$ cat src/rtl/wdog.sv
// Millisecond watchdog: armed and kicked by a bus write, counts down on ms_tick,
// and emits a one-cycle trig pulse plus a sticky expired flag when it runs out.
module wdog #(
    parameter int cnt_width = 16
) (
    input  logic        clk,
    input  logic        rst,
    input  logic        stb,
    input  logic        we,
    input  logic [31:0] data_in,
    input  logic        ms_tick,
    output logic [31:0] data_out,
    output logic        trig,
    output logic        ack
);

    localparam logic [1:0] ST_OFF = 2'd0;
    localparam logic [1:0] ST_RUN = 2'd1;
    localparam logic [1:0] ST_EXP = 2'd2;

    logic [1:0]           state;
    logic [cnt_width-1:0] timeout;
    logic [cnt_width-1:0] count;
    logic [cnt_width-1:0] wr_val;
    logic                 expired;
    logic                 wr;
    logic                 rd;
    logic                 unused_bits;

    assign ack    = stb;
    assign wr     = stb & we;
    assign rd     = stb & ~we;
    assign wr_val = data_in[cnt_width-1:0];

    // timeout is kept as the armed value but is not visible on the bus.
    assign unused_bits = ^{data_in[31:cnt_width], timeout};

    // A write always wins over a coincident tick, so kicking on the last tick avoids expiry.
    always_ff @(posedge clk or posedge rst) begin
        if (rst) begin
            state   <= ST_OFF;
            timeout <= '0;
            count   <= '0;
            expired <= 1'b0;
            trig    <= 1'b0;
        end else begin
            trig <= 1'b0;
            if (wr) begin
                timeout <= wr_val;
                count   <= wr_val;
                expired <= 1'b0;
                state   <= (wr_val == '0) ? ST_OFF : ST_RUN;
            end else begin
                case (state)
                    ST_RUN: begin
                        if (ms_tick) begin
                            if (count > cnt_width'(1)) begin
                                count <= count - cnt_width'(1);
                            end else if (count == cnt_width'(1)) begin
                                count   <= '0;
                                state   <= ST_EXP;
                                expired <= 1'b1;
                                trig    <= 1'b1;
                            end
                        end
                    end
                    default: ;
                endcase
            end
        end
    end

    always_comb begin
        data_out = '0;
        if (rd) begin
            data_out[cnt_width-1:0] = count;
            data_out[cnt_width]     = (state == ST_RUN);
            data_out[cnt_width+1]   = expired;
        end
    end

endmodule
$ cat config.mk
export PLATFORM = asap7
export DESIGN_NAME = wdog
export DESIGN_NICKNAME = d
export VERILOG_FILES = /design/src/rtl/wdog.sv
export SDC_FILE = /design/constraint.sdc
export NUM_CORES = 1
export LEC_CHECK = 0
export BUFFER_PORTS_ARGS = -buffer_cell BUFx2_ASAP7_75t_R
export CAP_MARGIN = 20
export CORE_UTILIZATION = 40
export CORNER = WC
export CTS_BUF_LIST = BUFx2_ASAP7_75t_R BUFx4_ASAP7_75t_R BUFx8_ASAP7_75t_R
export CTS_CLUSTER_SIZE = 25
export DETAILED_ROUTE_END_ITERATION = 16
export GPL_TIMING_DRIVEN = 0
export PLACE_DENSITY = 0.65
export SETUP_SLACK_MARGIN = 5.0
export SYNTH_ARGS = -nofsm -noshare
export SYNTH_HDL_FRONTEND = slang
export SYNTH_SLANG_ARGS = --single-unit
export TNS_END_PERCENT = 5
$ cat constraint.sdc
# times in ps, capacitances in fF
create_clock -name clk -period 1210 [get_ports clk]
set_input_delay 181.5 -clock clk [delete_from_list [all_inputs] [get_ports clk]]
set_output_delay 181.5 -clock clk [all_outputs]
set_load 3 [all_outputs]
**After elaboration in Yosys (flattened, before gate mapping)**

Index checks and enable logic that the tools add are counted.

- $add $sub $neg: 1
- Magnitude comparators: 1
- Bitwise logic cells: 3
- Muxes and demuxes: 22
- Equal/unequal tests: 3
- Reduce and logical (&&, ||, !) cells: 7

Operators by type and width:

| operator | count |
|---|---|
| $mux W16 | 5 |
| $mux W18 | 1 |
| $eq A16 B1 Y1 const B | 1 |
| $gt A16 B1 Y1 const B | 1 |
| $logic_not A16 Y1 | 1 |
| $sub A16 B1 Y16 const B | 1 |
| $mux W1 | 11 |
| $mux W2 | 5 |
| $reduce_bool A2 Y1 | 3 |
| $reduce_and A4 Y1 | 1 |
| $reduce_and A3 Y1 | 1 |
| $reduce_bool A3 Y1 | 1 |
| $and A1 B1 Y1 | 2 |
| $eq A2 B1 Y1 const B | 1 |
| $ne A2 B2 Y1 const B | 1 |
| $not A1 Y1 | 1 |

- Word-level logic and storage cells: 41
- Bits of input ports: 37
- Output and inout bits: 34
- Flip-flop bits (word level): 20

**Longest topological paths before layout**

Gate-level depths: netlist of the first run.

- Word-level depth: 6
- Gate-level depth with buffers: 6
- Mapped depth without buffers: 5

**Least setup slack after synthesis of the first run**

OpenSTA, ideal clock, no wires.

- Path type: input port to output port
- From: in stb
- To: out data_out[12]
- Stages: 3
- Data required time: 1028.5 ps
- Path buffers: 2
- Arrival: 327.5 ps
- Slack: 701.0 ps
- Cells stage by stage: BUFx2 -> BUFx2 -> AND3x1

- Longest elaborated chain between the ends: 2

RTL lines:

| item | RTL line | source |
|---|---|---|
| start, declared | 8 | `input logic stb,` |
| $and A1 B1 Y1 | 32 | `assign rd = stb & ~we;` |
| $mux W18 | 75 | `if (rd) begin` |
| end, declared | 12 | `output logic [31:0] data_out,` |

No other way between the ends.

**Worst setup path in the final report of the first run**

- From: in we
- To: out data_out[6]

- Longest elaborated chain between the ends: 3

RTL lines:

| item | RTL line | source |
|---|---|---|
| start, declared | 9 | `input logic we,` |
| $not A1 Y1 | 32 |  |
| $and A1 B1 Y1 | 32 |  |
| $mux W18 | 75 |  |

No other way between the ends.

==> out/metrics.csv, run 1 <==
stage;metric;value;unit
synthesis;mapped_cell_area;22.2;um^2
clock_tree;postCtsHoldBufs;0;
synthesis;yosysWarningCount;1;
place;port_buffers;40;
timing;max-slew-margin-rel;20.4;%
cells_and_area;finalNetCount;288;
clock_tree;clkSinkCount;19;
worst_setup_path;critical_path.startpoint;we;
job;max-cap-violations;0;
clock_tree;tritoncts;done;
timing;skew;6.97;ps
worst_setup_path;cp.required;1029;ps
place;gp_congestion;0.536;
floorplanning;die_h;9.45;um
synthesis;compound_gate_fraction_of_synth_area;28.7;%
worst_setup_path;critPathSlowestCell;BUFx2;
clock_tree;number_of_buffers_added_by_the_clock_tree_synthesis_step;3;
synthesis;xor_xnor_cell_area_share_of_the_yosys_netlist;0;%
floorplanning;die-width;9.45;um
synthesis;yosys_register_bits;19;
worst_setup_path;ff2ff_path_depth;6;
worst_setup_path;regToRegSetupSlack;765;ps
synthesis;ys_seq_area_share;32.4;%
global_routing;grt_max_degree;20;
drt;post_drt_via_cell_ratio;6.52;
global_routing;grt_first_pass_wirelength;889;um
floorplanning;core-area;53.9;um^2
power_and_ir_drop;worst_vdd_drop;0.000401;V
drt;drc;0;
worst_hold_path;hold_path.class;flip-flop to flip-flop;
worst_setup_path;setup.worst_path.class;primary input to output port;
cells_and_area;area_delta_synth_final;27.6;%
timing;final.period_utilization;49.6;%
drt;detailed_routing_iterations_pass_1;2;
global_routing;via_count_of_the_first_global_routing_pass;1827;
worst_setup_path;reg2reg_to;count[14];
cells_and_area;fin_cells;304;
run_status;outcome;completed;
timing;worst_margin_pin_slew;255;ps
timing;setup_viol;0;
synthesis;synth_largest_area_cell;DFFASRHQNx1;
synthesis;synthDominantCellAreaShare;32.4;%
floorplanning;die-area;89.4;um^2
worst_setup_path;worst-path-max-fanout;10;
clock_tree;cts_root_buffer;BUFx2;
worst_setup_path;critical_path.endpoint;data_out[6];
drt;drt_iter0_markers;44;
synthesis;synth.lib_cells_used.distinct;34;
place;cell_count_after_placement;300;
synthesis;synth.avg_cell_area;0.127;um^2
worst_setup_path;r2r-start;count[11];
floorplanning;rows;27;
synthesis;synth_area_leaders;DFFASRHQNx1 32%, AND3x1 9.4%, BUFx2 6.6%, AO32x1 5.2%, OAI21x1 4.7%;
worst_setup_path;critical_path.endpoint_type;output port;
floorplanning;start_util;41.2;%
clock_tree;cts_max_path_buffers;2;
synthesis;main_combinational_cell_family_by_area_after_synthesis;compound AO/OA/AOI/OAI gates;
synthesis;adder_and_majority_gate_portion_of_the_synthesized_area;0;%
worst_setup_path;worst_ep_arrival;418;ps
timing;final_max_slew_viol_count;0;
drt;via_count;1982;
power_and_ir_drop;p_per_area;1780;mW/mm^2
drt;detail_routed_net_length_per_standard_cell;1.86;um
synthesis;post_synthesis_cells;175;
timing;final.setup.tns;0;ps
global_routing;grtUsageTotal;7.86;%
global_routing;grt.overflow.total;0;
timing;rsz_0062_raised_after_global_routing;no;
cells_and_area;layout-drive-gt1-share;36.4;%
drt;drt-total-wl;566;um
clock_tree;post_cts_resized;0;
timing;period_needed;600;ps
clock_tree;cts.reportedPaths.clkPinSlew;51;ps
floorplanning;io-pin-count;71;
clock_tree;post_cts.repair.setup_buffers;0;
worst_setup_path;startpoint_type;primary input;
place;dpl.hpwl;435;um
clock_tree;insertion_delay;69;ps
timing;maxClockFrequency;1670;MHz
timing;hold_viol_final;0;
worst_setup_path;slowest_delay;69;ps
power_and_ir_drop;leakagePower;0.291;uW
drt;final_antenna_net_count;0;
worst_setup_path;crit_top_cell;BUFx2;
clock_tree;cts_htree_levels;1;
synthesis;synth-simple-area-share;25.9;%
worst_setup_path;crit_path_cell_trace;BUFx2 > INVx1 > BUFx2 > AND3x1 > BUFx2;
cells_and_area;antenna_cells_inserted;0;
-- worst min path at each step --
stage,cells after the start,end,startpoint
finish,1,count[10],count[10]
global route,2,count[12],count[12]
CTS,1,count[10],count[10]
detailed placement,1,count[10],count[10]
global placement,1,count[10],count[10]
floorplan,1,count[10],count[10]
-- Yosys cell counts --
cell type    count
NOR2x2           1
AO221x1          1
DFFASRHQNx1     19
OA31x2           1
OAI21x1          9
AOI21x1          2
BUFx3            1
AND5x1           4
TIELOx1          1
AOI211x1         1
AND4x1           3
NAND2x1          7
TIEHIx1          1
AND5x2           1
OR5x1            1
AO22x1           7
AND3x1          24
OAI22x1          1
AO32x1          10
AND2x2           5
AND2x6           1
BUFx2           20
AO221x2          1
AOI22x1          1
INVx1           19
BUFx6f           2
NOR2x1           4
OR4x1            4
AO21x1           9
OR2x4            1
BUFx5            1
OA21x2           5
AO22x2           5
AND4x2           2
-- worst max-delay path, delay by kind of cell --
family,cells,cell delay [ps]
buffers and inverters,4,189
and+or+nand+nor,1,45
-- layer usage --
| layer | up-vias | track usage [%] | wire length, um |
|---|---|---|---|
| M7 | - | 0 | 0 |
| M6 | 0 | 0 | 0 |
| M5 | 0 | 2.75 | 25 |
| M4 | 29 | 2.91 | 69 |
| M3 | 165 | 15.4 | 263 |
| M2 | 1039 | 17.2 | 207 |
| M1 | 749 | - | - |
-- metrics by stage --
step | power, uW | hold WS [ps] | util [%] | worst slack (ps) | area, um^2
6_report | 50.4 | 108 | 52.6 | 610 | 28.4
5_1_grt | 52.2 | 112 | 52.6 | 596 | 28.4
3_5_place_dp | 43.3 | 109 | 52.0 | 609 | 28.1
3_3_place_gp | 43.3 | 110 | 52.0 | 610 | 28.1
4_1_cts | 50.4 | 109 | 52.6 | 609 | 28.4
2_1_floorplan | 38.4 | 101 | - | 701 | 23.6
-- sequential cells by signal (all words and copies together) (netlist names) --
name	count
count	16
state	1
expired	1
trig	1
-- logic make-up (layout without fill, tap and decap cells) --
group	after synthesis	after routing
flops	19	19
other cells	2	33
simple gates	58	58
buf+inv	43	87
compound gates	53	53
-- power by group --
group / switching (uW) / internal, uW / total [uW]
combinational: 11.7 / 10.1 / 22.0
sequential: 4.28 / 16.8 / 21.1
clock: 4.62 / 2.62 / 7.25
total: 20.6 / 29.5 / 50.4
-- placed cells by master, fill, tap and decap left out, drive strengths merged --
master / synthesis / layout
AOI22: 1 / 1
AO22: 12 / 12
AO221: 2 / 2
BUF: 24 / 68
OAI21: 9 / 9
OA21: 5 / 5
AND5: 5 / 5
AND3: 24 / 24
TIELO: 1 / 14
DFFASRHQN: 19 / 19
OR5: 1 / 1
AO32: 10 / 10
TIEHI: 1 / 19
AOI211: 1 / 1
OAI22: 1 / 1
OR4: 4 / 4
OA31: 1 / 1
OR2: 1 / 1
INV: 19 / 19
AND4: 5 / 5
NAND2: 7 / 7
AO21: 9 / 9
AOI21: 2 / 2
NOR2: 5 / 5
AND2: 6 / 6
-- final cells by class --
type,instances,area [um^2]
fillers,339,25.6
multi-input cells,111,12.1
flip-flops and latches,19,7.20
repair buffers,40,2.92
plain buffers,24,1.95
well taps,54,1.57
tie cells,33,1.44
inverters,19,0.831
clock buffers,4,0.292
Power figures use the tool's default switching activity.
==> inputs of run 2 (changes only) <==
--- a/config.mk
+++ b/config.mk
@@ -13,7 +13,7 @@
 export CTS_CLUSTER_SIZE = 25
 export DETAILED_ROUTE_END_ITERATION = 16
 export GPL_TIMING_DRIVEN = 0
-export PLACE_DENSITY = 0.65
+export PLACE_DENSITY = 0.68
 export SETUP_SLACK_MARGIN = 5.0
 export SYNTH_ARGS = -nofsm -noshare
 export SYNTH_HDL_FRONTEND = slang
==> constraint.sdc (replaced) <==
# times in ps, capacitances in fF
create_clock -name clk -period 520 [get_ports clk]
set_input_delay 78 -clock clk [delete_from_list [all_inputs] [get_ports clk]]
set_output_delay 78 -clock clk [all_outputs]
set_load 3 [all_outputs]
==> run 2 against run 1 <==
Final area did not move. Utilization did not move. Sequential share of layout area did not move. Worst hold slack got worse by 73 ps. Setup slack got worse by 530 ps. First-iteration DRC count fell by 34%. Sequential power rose by 130%. Critical path type is now flip-flop to flip-flop. Largest power group unchanged. Highest routed layer unchanged.
==> out/metrics.csv, run 2 (synthesis gave the netlist of run 1 again) <==
stage;metric;value;unit
timing;final.setup.tns;0;ps
place;dpl.hpwl;427;um
worst_setup_path;critical_path.endpoint_type;flip-flop;
clock_tree;number_of_buffers_added_by_the_clock_tree_synthesis_step;3;
clock_tree;postCtsHoldBufs;0;
clock_tree;tritoncts;done;
cells_and_area;final_common_cell;BUFx2;
worst_setup_path;setup.worst_path.class;flip-flop to flip-flop;
clock_tree;clkSinkCount;19;
cells_and_area;finish.instance_area;28.4;um^2
place;port_buffers;40;
worst_setup_path;startpoint_type;flip-flop;
timing;hold_viol_final;0;
place;postPlaceCellArea;28.1;um^2
power_and_ir_drop;leakagePower;0.291;uW
floorplanning;rows;27;
worst_setup_path;regToRegSetupSlack;77;ps
power_and_ir_drop;p_int;68.8;uW
global_routing;via_count_of_the_first_global_routing_pass;1834;
timing;rsz_0062_raised_after_global_routing;no;
timing;hold_slack;35.1;ps
timing;final.period_utilization;85.2;%
clock_tree;cts_root_buffer;BUFx2;
power_and_ir_drop;power.combinational.fraction;43.8;%
global_routing;grt.overflow.total;0;
drt;post_drt_via_cell_ratio;6.62;
cells_and_area;fin_cells;304;
place;gp_congestion;0.507;
drt;drt-total-wl;553;um
cells_and_area;layout-drive-gt1-share;36.4;%
power_and_ir_drop;share_seq_of_total_power;42.2;%
drt;detail_routed_net_length_per_standard_cell;1.82;um
clock_tree;insertion_delay;68;ps
drt;drt_iter0_markers;29;
power_and_ir_drop;worst_vdd_drop;0.000903;V
power_and_ir_drop;p_switching;47.5;uW
power_and_ir_drop;clock_power_share;14.0;%
place;post-place-ws;81.2;ps
drt;via_count;2013;
clock_tree;cts.reportedPaths.clkPinSlew;52;ps
timing;setup_viol;0;
clock_tree;cts_max_path_buffers;2;
worst_hold_path;hold_path_depth;2;
clock_tree;post_cts_resized;0;
run_status;outcome;completed;
worst_hold_path;hold_path.class;primary input to flip-flop;
worst_hold_path;whs_endpoint;count[15];
power_and_ir_drop;switching_share;40.7;%
cells_and_area;largest-register;count;
worst_setup_path;r2r-start;count[10];
cells_and_area;finalNetCount;288;
cells_and_area;mostFrequentLayoutCells;64 x BUFx2, 24 x AND3x1, 19 x INVx1, 19 x DFFASRHQNx1, 19 x TIEHIx1;
job;max-cap-violations;0;
place;cell_count_after_placement;300;
timing;final_max_slew_viol_count;0;
clock_tree;cts_htree_levels;1;
cells_and_area;area_delta_synth_final;27.6;%
timing;skew;6.72;ps
worst_setup_path;worst-path-max-fanout;10;
drt;drc;0;
global_routing;grt_first_pass_wirelength;852;um
floorplanning;io-pin-count;71;
power_and_ir_drop;p_per_area;4110;mW/mm^2
worst_setup_path;ff2ff_path_depth;6;
floorplanning;die-width;9.45;um
worst_setup_path;reg2reg_to;count[14];
timing;period_needed;443;ps
cells_and_area;final.fill_count;328;
drt;final_antenna_net_count;0;
timing;worst_margin_pin_slew;259;ps
floorplanning;die_h;9.45;um
cells_and_area;largest_register_ff_count;16;
worst_setup_path;cp.required;587;ps
cells_and_area;antenna_cells_inserted;0;
floorplanning;core-area;53.9;um^2
floorplanning;die-area;89.4;um^2
drt;detailed_routing_iterations_pass_1;4;
global_routing;grtUsageTotal;7.61;%
clock_tree;post_cts.repair.setup_buffers;0;
worst_setup_path;worst_ep_arrival;511;ps
timing;max-slew-margin-rel;19.0;%
worst_hold_path;timing.hold.worst.start;data_in[15];
timing;maxClockFrequency;2260;MHz
floorplanning;start_util;41.2;%
timing;setup_ws;76.7;ps
global_routing;grt_max_degree;20;
run 2: stage by stage:
step	total power, uW	util (%)
after global placement	100	52.0
after floorplan	88.9	-
after CTS	117	52.6
after global routing	121	52.6
final	117	52.6
after detailed placement	101	52.0
run 2: per-layer routing:
metal,global-route usage [%],routed length [um],up-vias
M7,0,0,-
M6,0,0,0
M5,2.75,26,0
M4,2.50,71,34
M3,14.5,253,195
M2,17.4,201,1035
M1,-,-,749
run 2: final cells by class:
cell class / count / area (um^2) / share of cell area [%]
tie cells: 33 / 1.44 / 5.09
flip-flops and latches: 19 / 7.20 / 25.4
plain buffers: 24 / 1.95 / 6.89
multi-input cells: 111 / 12.1 / 42.8
well taps: 54 / 1.57 / 5.55
repair buffers: 40 / 2.92 / 10.3
clock buffers: 4 / 0.292 / 1.03
inverters: 19 / 0.831 / 2.93
run 2: worst max-delay path by stage:
stage               from        end  cells after the start
2_1_floorplan  count[10]  count[12]                      6
3_3_place_gp   count[11]  count[12]                      6
3_5_place_dp   count[10]  count[12]                      6
4_1_cts        count[10]  count[14]                      6
5_1_grt        count[10]  count[14]                      6
6_report       count[10]  count[14]                      6
run 2: power by group through the flow:
stage / clock [uW] / combinational, uW / sequential [uW]
after floorplan: 0 / 40.8 / 48.1
after global placement: 0 / 50.4 / 50.0
after detailed placement: 0 / 50.5 / 50.0
after CTS: 16.9 / 50.7 / 49.1
after global routing: 17.8 / 53.3 / 49.9
final: 16.4 / 51.0 / 49.1
run 2: worst max-delay path, stage by stage, from the launching register on:
cell and delay (ps):
DFFASRHQNx1 128, AND5x2 84, AND4x2 69, NOR2x2 35
BUFx6f 40, AO32x1 45, AO22x2 39
==> inputs of run 3 (changes only) <==
--- a/config.mk
+++ b/config.mk
@@ -5,6 +5,7 @@
 export SDC_FILE = /design/constraint.sdc
 export NUM_CORES = 1
 export LEC_CHECK = 0
+export ABC_AREA = 1
 export BUFFER_PORTS_ARGS = -buffer_cell BUFx2_ASAP7_75t_R
 export CAP_MARGIN = 20
 export CORE_UTILIZATION = 40
@@ -13,7 +14,7 @@
 export CTS_CLUSTER_SIZE = 25
 export DETAILED_ROUTE_END_ITERATION = 16
 export GPL_TIMING_DRIVEN = 0
-export PLACE_DENSITY = 0.68
+export PLACE_DENSITY = 0.66
 export SETUP_SLACK_MARGIN = 5.0
 export SYNTH_ARGS = -nofsm -noshare
 export SYNTH_HDL_FRONTEND = slang
==> run 3 against run 2 <==
Final area increased by 20%. Non-clock buffer count unchanged. Via count increased by 7.5%. Worst hold slack got worse by 1.1 ps. Clock skew decreased by 0.58 ps. Count of clock-buffer cells in the layout unchanged. Setup slack got worse by 40 ps. Critical path depth increased by 2.
==> out/metrics.csv, run 3 <==
stage;metric;value;unit
cells_and_area;layout-drive-gt1-share;29.7;%
timing;final.setup.tns;0;ps
synthesis;synth_largest_area_cell;DFFASRHQNx1;
synthesis;post_synthesis_cells;236;
job;max-cap-violations;0;
cells_and_area;largest_register_ff_count;16;
worst_setup_path;startpoint_type;flip-flop;
drt;drt_iter0_markers;39;
global_routing;grt.overflow.total;0;
floorplanning;io-pin-count;71;
drt;drc;0;
place;post-place-ws;36.7;ps
global_routing;via_count_of_the_first_global_routing_pass;2091;
cells_and_area;finish.instance_area;34.0;um^2
place;port_buffers;39;
worst_hold_path;hold_path_depth;3;
cells_and_area;largest-register;count;
synthesis;synth_area_leaders;DFFASRHQNx1 26%, OAI21x1 11%, AND3x1 11%, NAND2x1 9.8%, AOI21x1 9.2%;
clock_tree;post_cts.repair.setup_buffers;0;
clock_tree;cts_root_buffer;BUFx2;
timing;hold_slack;33.9;ps
worst_setup_path;cp.required;562;ps
power_and_ir_drop;worst_vdd_drop;0.00184;V
synthesis;xor_xnor_cell_area_share_of_the_yosys_netlist;5.20;%
run_status;outcome;completed;
synthesis;async_flop_share;100;%
clock_tree;cts_htree_levels;1;
drt;post_drt_via_cell_ratio;5.85;
clock_tree;insertion_delay;69;ps
power_and_ir_drop;leakagePower;0.341;uW
synthesis;ys_seq_area_share;25.9;%
synthesis;synthDominantCellAreaShare;25.9;%
synthesis;synthTopCellsByCount;34 x AND3x1, 32 x INVx1, 31 x NAND2x1;
place;postPlaceCellArea;33.7;um^2
synthesis;main_combinational_cell_family_by_area_after_synthesis;simple AND/OR/NAND/NOR gates;
cells_and_area;finalNetCount;348;
synthesis;yosys_most_used_dff;DFFASRHQNx1;
floorplanning;start_util;41.5;%
cells_and_area;fin_cells;370;
timing;maxClockFrequency;2070;MHz
cells_and_area;mostFrequentLayoutCells;64 x BUFx2, 34 x AND3x1, 32 x INVx1, 31 x NAND2x1, 27 x OAI21x1;
clock_tree;cts_max_path_buffers;2;
timing;period_needed;483;ps
timing;hold_viol_final;0;
global_routing;grt_first_pass_wirelength;984;um
synthesis;yosysWarningCount;1;
worst_setup_path;worst_ep_arrival;525;ps
worst_setup_path;critical_path.endpoint_type;flip-flop;
place;gp_congestion;0.526;
synthesis;adder_and_majority_gate_portion_of_the_synthesized_area;0;%
timing;rsz_0062_raised_after_global_routing;no;
drt;drt-total-wl;600;um
synthesis;mapped_cell_area;27.8;um^2
synthesis;synth.avg_cell_area;0.118;um^2
timing;final.period_utilization;93.0;%
drt;final_antenna_net_count;0;
clock_tree;post_cts_resized;0;
timing;max-slew-margin-rel;17.5;%
worst_hold_path;hold_path.class;primary input to flip-flop;
worst_setup_path;setup.worst_path.class;flip-flop to flip-flop;
place;cell_count_after_placement;366;
synthesis;synth.lib_cells_used.distinct;25;
global_routing;grtUsageTotal;7.03;%
global_routing;grt_max_degree;20;
clock_tree;number_of_buffers_added_by_the_clock_tree_synthesis_step;3;
floorplanning;die_h;10.3;um
worst_setup_path;worst-path-max-fanout;10;
clock_tree;clkSinkCount;19;
clock_tree;tritoncts;done;
timing;setup_viol;0;
cells_and_area;final_common_cell;BUFx2;
timing;setup_ws;36.5;ps
drt;via_count;2163;
synthesis;synth-simple-area-share;34.3;%
timing;worst_margin_pin_slew;264;ps
timing;final_max_slew_viol_count;0;
place;dpl.hpwl;482;um
floorplanning;die-area;107;um^2
drt;detail_routed_net_length_per_standard_cell;1.62;um
timing;skew;6.14;ps
cells_and_area;area_delta_synth_final;22.5;%
floorplanning;core-area;66.9;um^2
worst_setup_path;ff2ff_path_depth;8;
synthesis;yosys_register_bits;19;
floorplanning;rows;30;
floorplanning;die-width;10.3;um
cells_and_area;final.fill_count;426;
cells_and_area;antenna_cells_inserted;0;
power_and_ir_drop;p_per_area;6510;mW/mm^2
synthesis;compound_gate_fraction_of_synth_area;20.9;%
drt;detailed_routing_iterations_pass_1;2;
clock_tree;cts.reportedPaths.clkPinSlew;52;ps
synthesis;synth_most_common_cell;AND3x1;
clock_tree;postCtsHoldBufs;0;
## run 3: changes by cell type in the layout (fill, tap and decap cells not counted), sizes merged, moves of 5 or more
cell / delta
AND2: -5
AND3: +10
AND5: -5
AO21: -8
AO22: -12
AO32: -10
AOI21: +20
INV: +15
NAND2: +31
NOR2: +10
OA21: -5
OAI21: +18
XOR2: +8
## run 3: report_power, final
part / switching (uW) / leakage (uW) / internal [uW]
Sequential: 16.8 / 0.0426 / 45.2
Clock: 10.9 / 0.00377 / 6.11
Combinational: 84.5 / 0.295 / 57.3
Total: 112 / 0.341 / 109
## run 3: area by class of cell
cell class / count / area, um^2 / share of cell area [%]
inverters: 34 / 1.52 / 4.46
tie cells: 33 / 1.44 / 4.25
clock buffers: 4 / 0.292 / 0.858
repair buffers: 39 / 2.84 / 8.36
plain buffers: 25 / 2.17 / 6.39
well taps: 60 / 1.75 / 5.15
multi-input cells: 156 / 16.8 / 49.4
flip-flops and latches: 19 / 7.20 / 21.2
## run 3: kinds of logic (layout without fill, tap and decap cells)
kind of cell	after synthesis	after routing
other	2	33
DFF	19	19
AOI/OAI and AO/OA	50	50
buffers and inverters	59	102
and+or+nand+nor	97	97
xor gates and xnor gates	9	9
## run 3: routing by layer
metal	GRT usage, %	up-vias	wire length (um)
M7	0	-	0
M3	14.0	99	291
M4	1.98	30	42
M2	16.0	1175	242
M6	0	0	0
M5	2.02	0	24
M1	-	859	-
## run 3: metrics by stage
stage | utilization (%) | power [uW]
after floorplan | - | 188
after global placement | 50.4 | 205
after detailed placement | 50.4 | 205
after CTS | 50.8 | 222
after global routing | 50.8 | 231
final | 50.8 | 221
## run 3: path summary, 6_finish.rpt
path,start,to,slack [ps]
min in group asynchronous,rst,expired,70
min reg2reg,state[0],state[0],81
max,count[0],count[10],37
max in group asynchronous,rst,count[8],398
max reg2reg,count[0],count[10],37
min,data_in[15],count[15],34
## run 3: critical path, cell delays in order, from the launching register on
cell and delay (ps):
DFFASRHQNx1 139, NAND2x2 62, NOR2x2 30, NAND2x2 38, OAI21x1 26, AOI21x1 61
BUFx6f 58, AOI21x1 20, OAI21x1 19
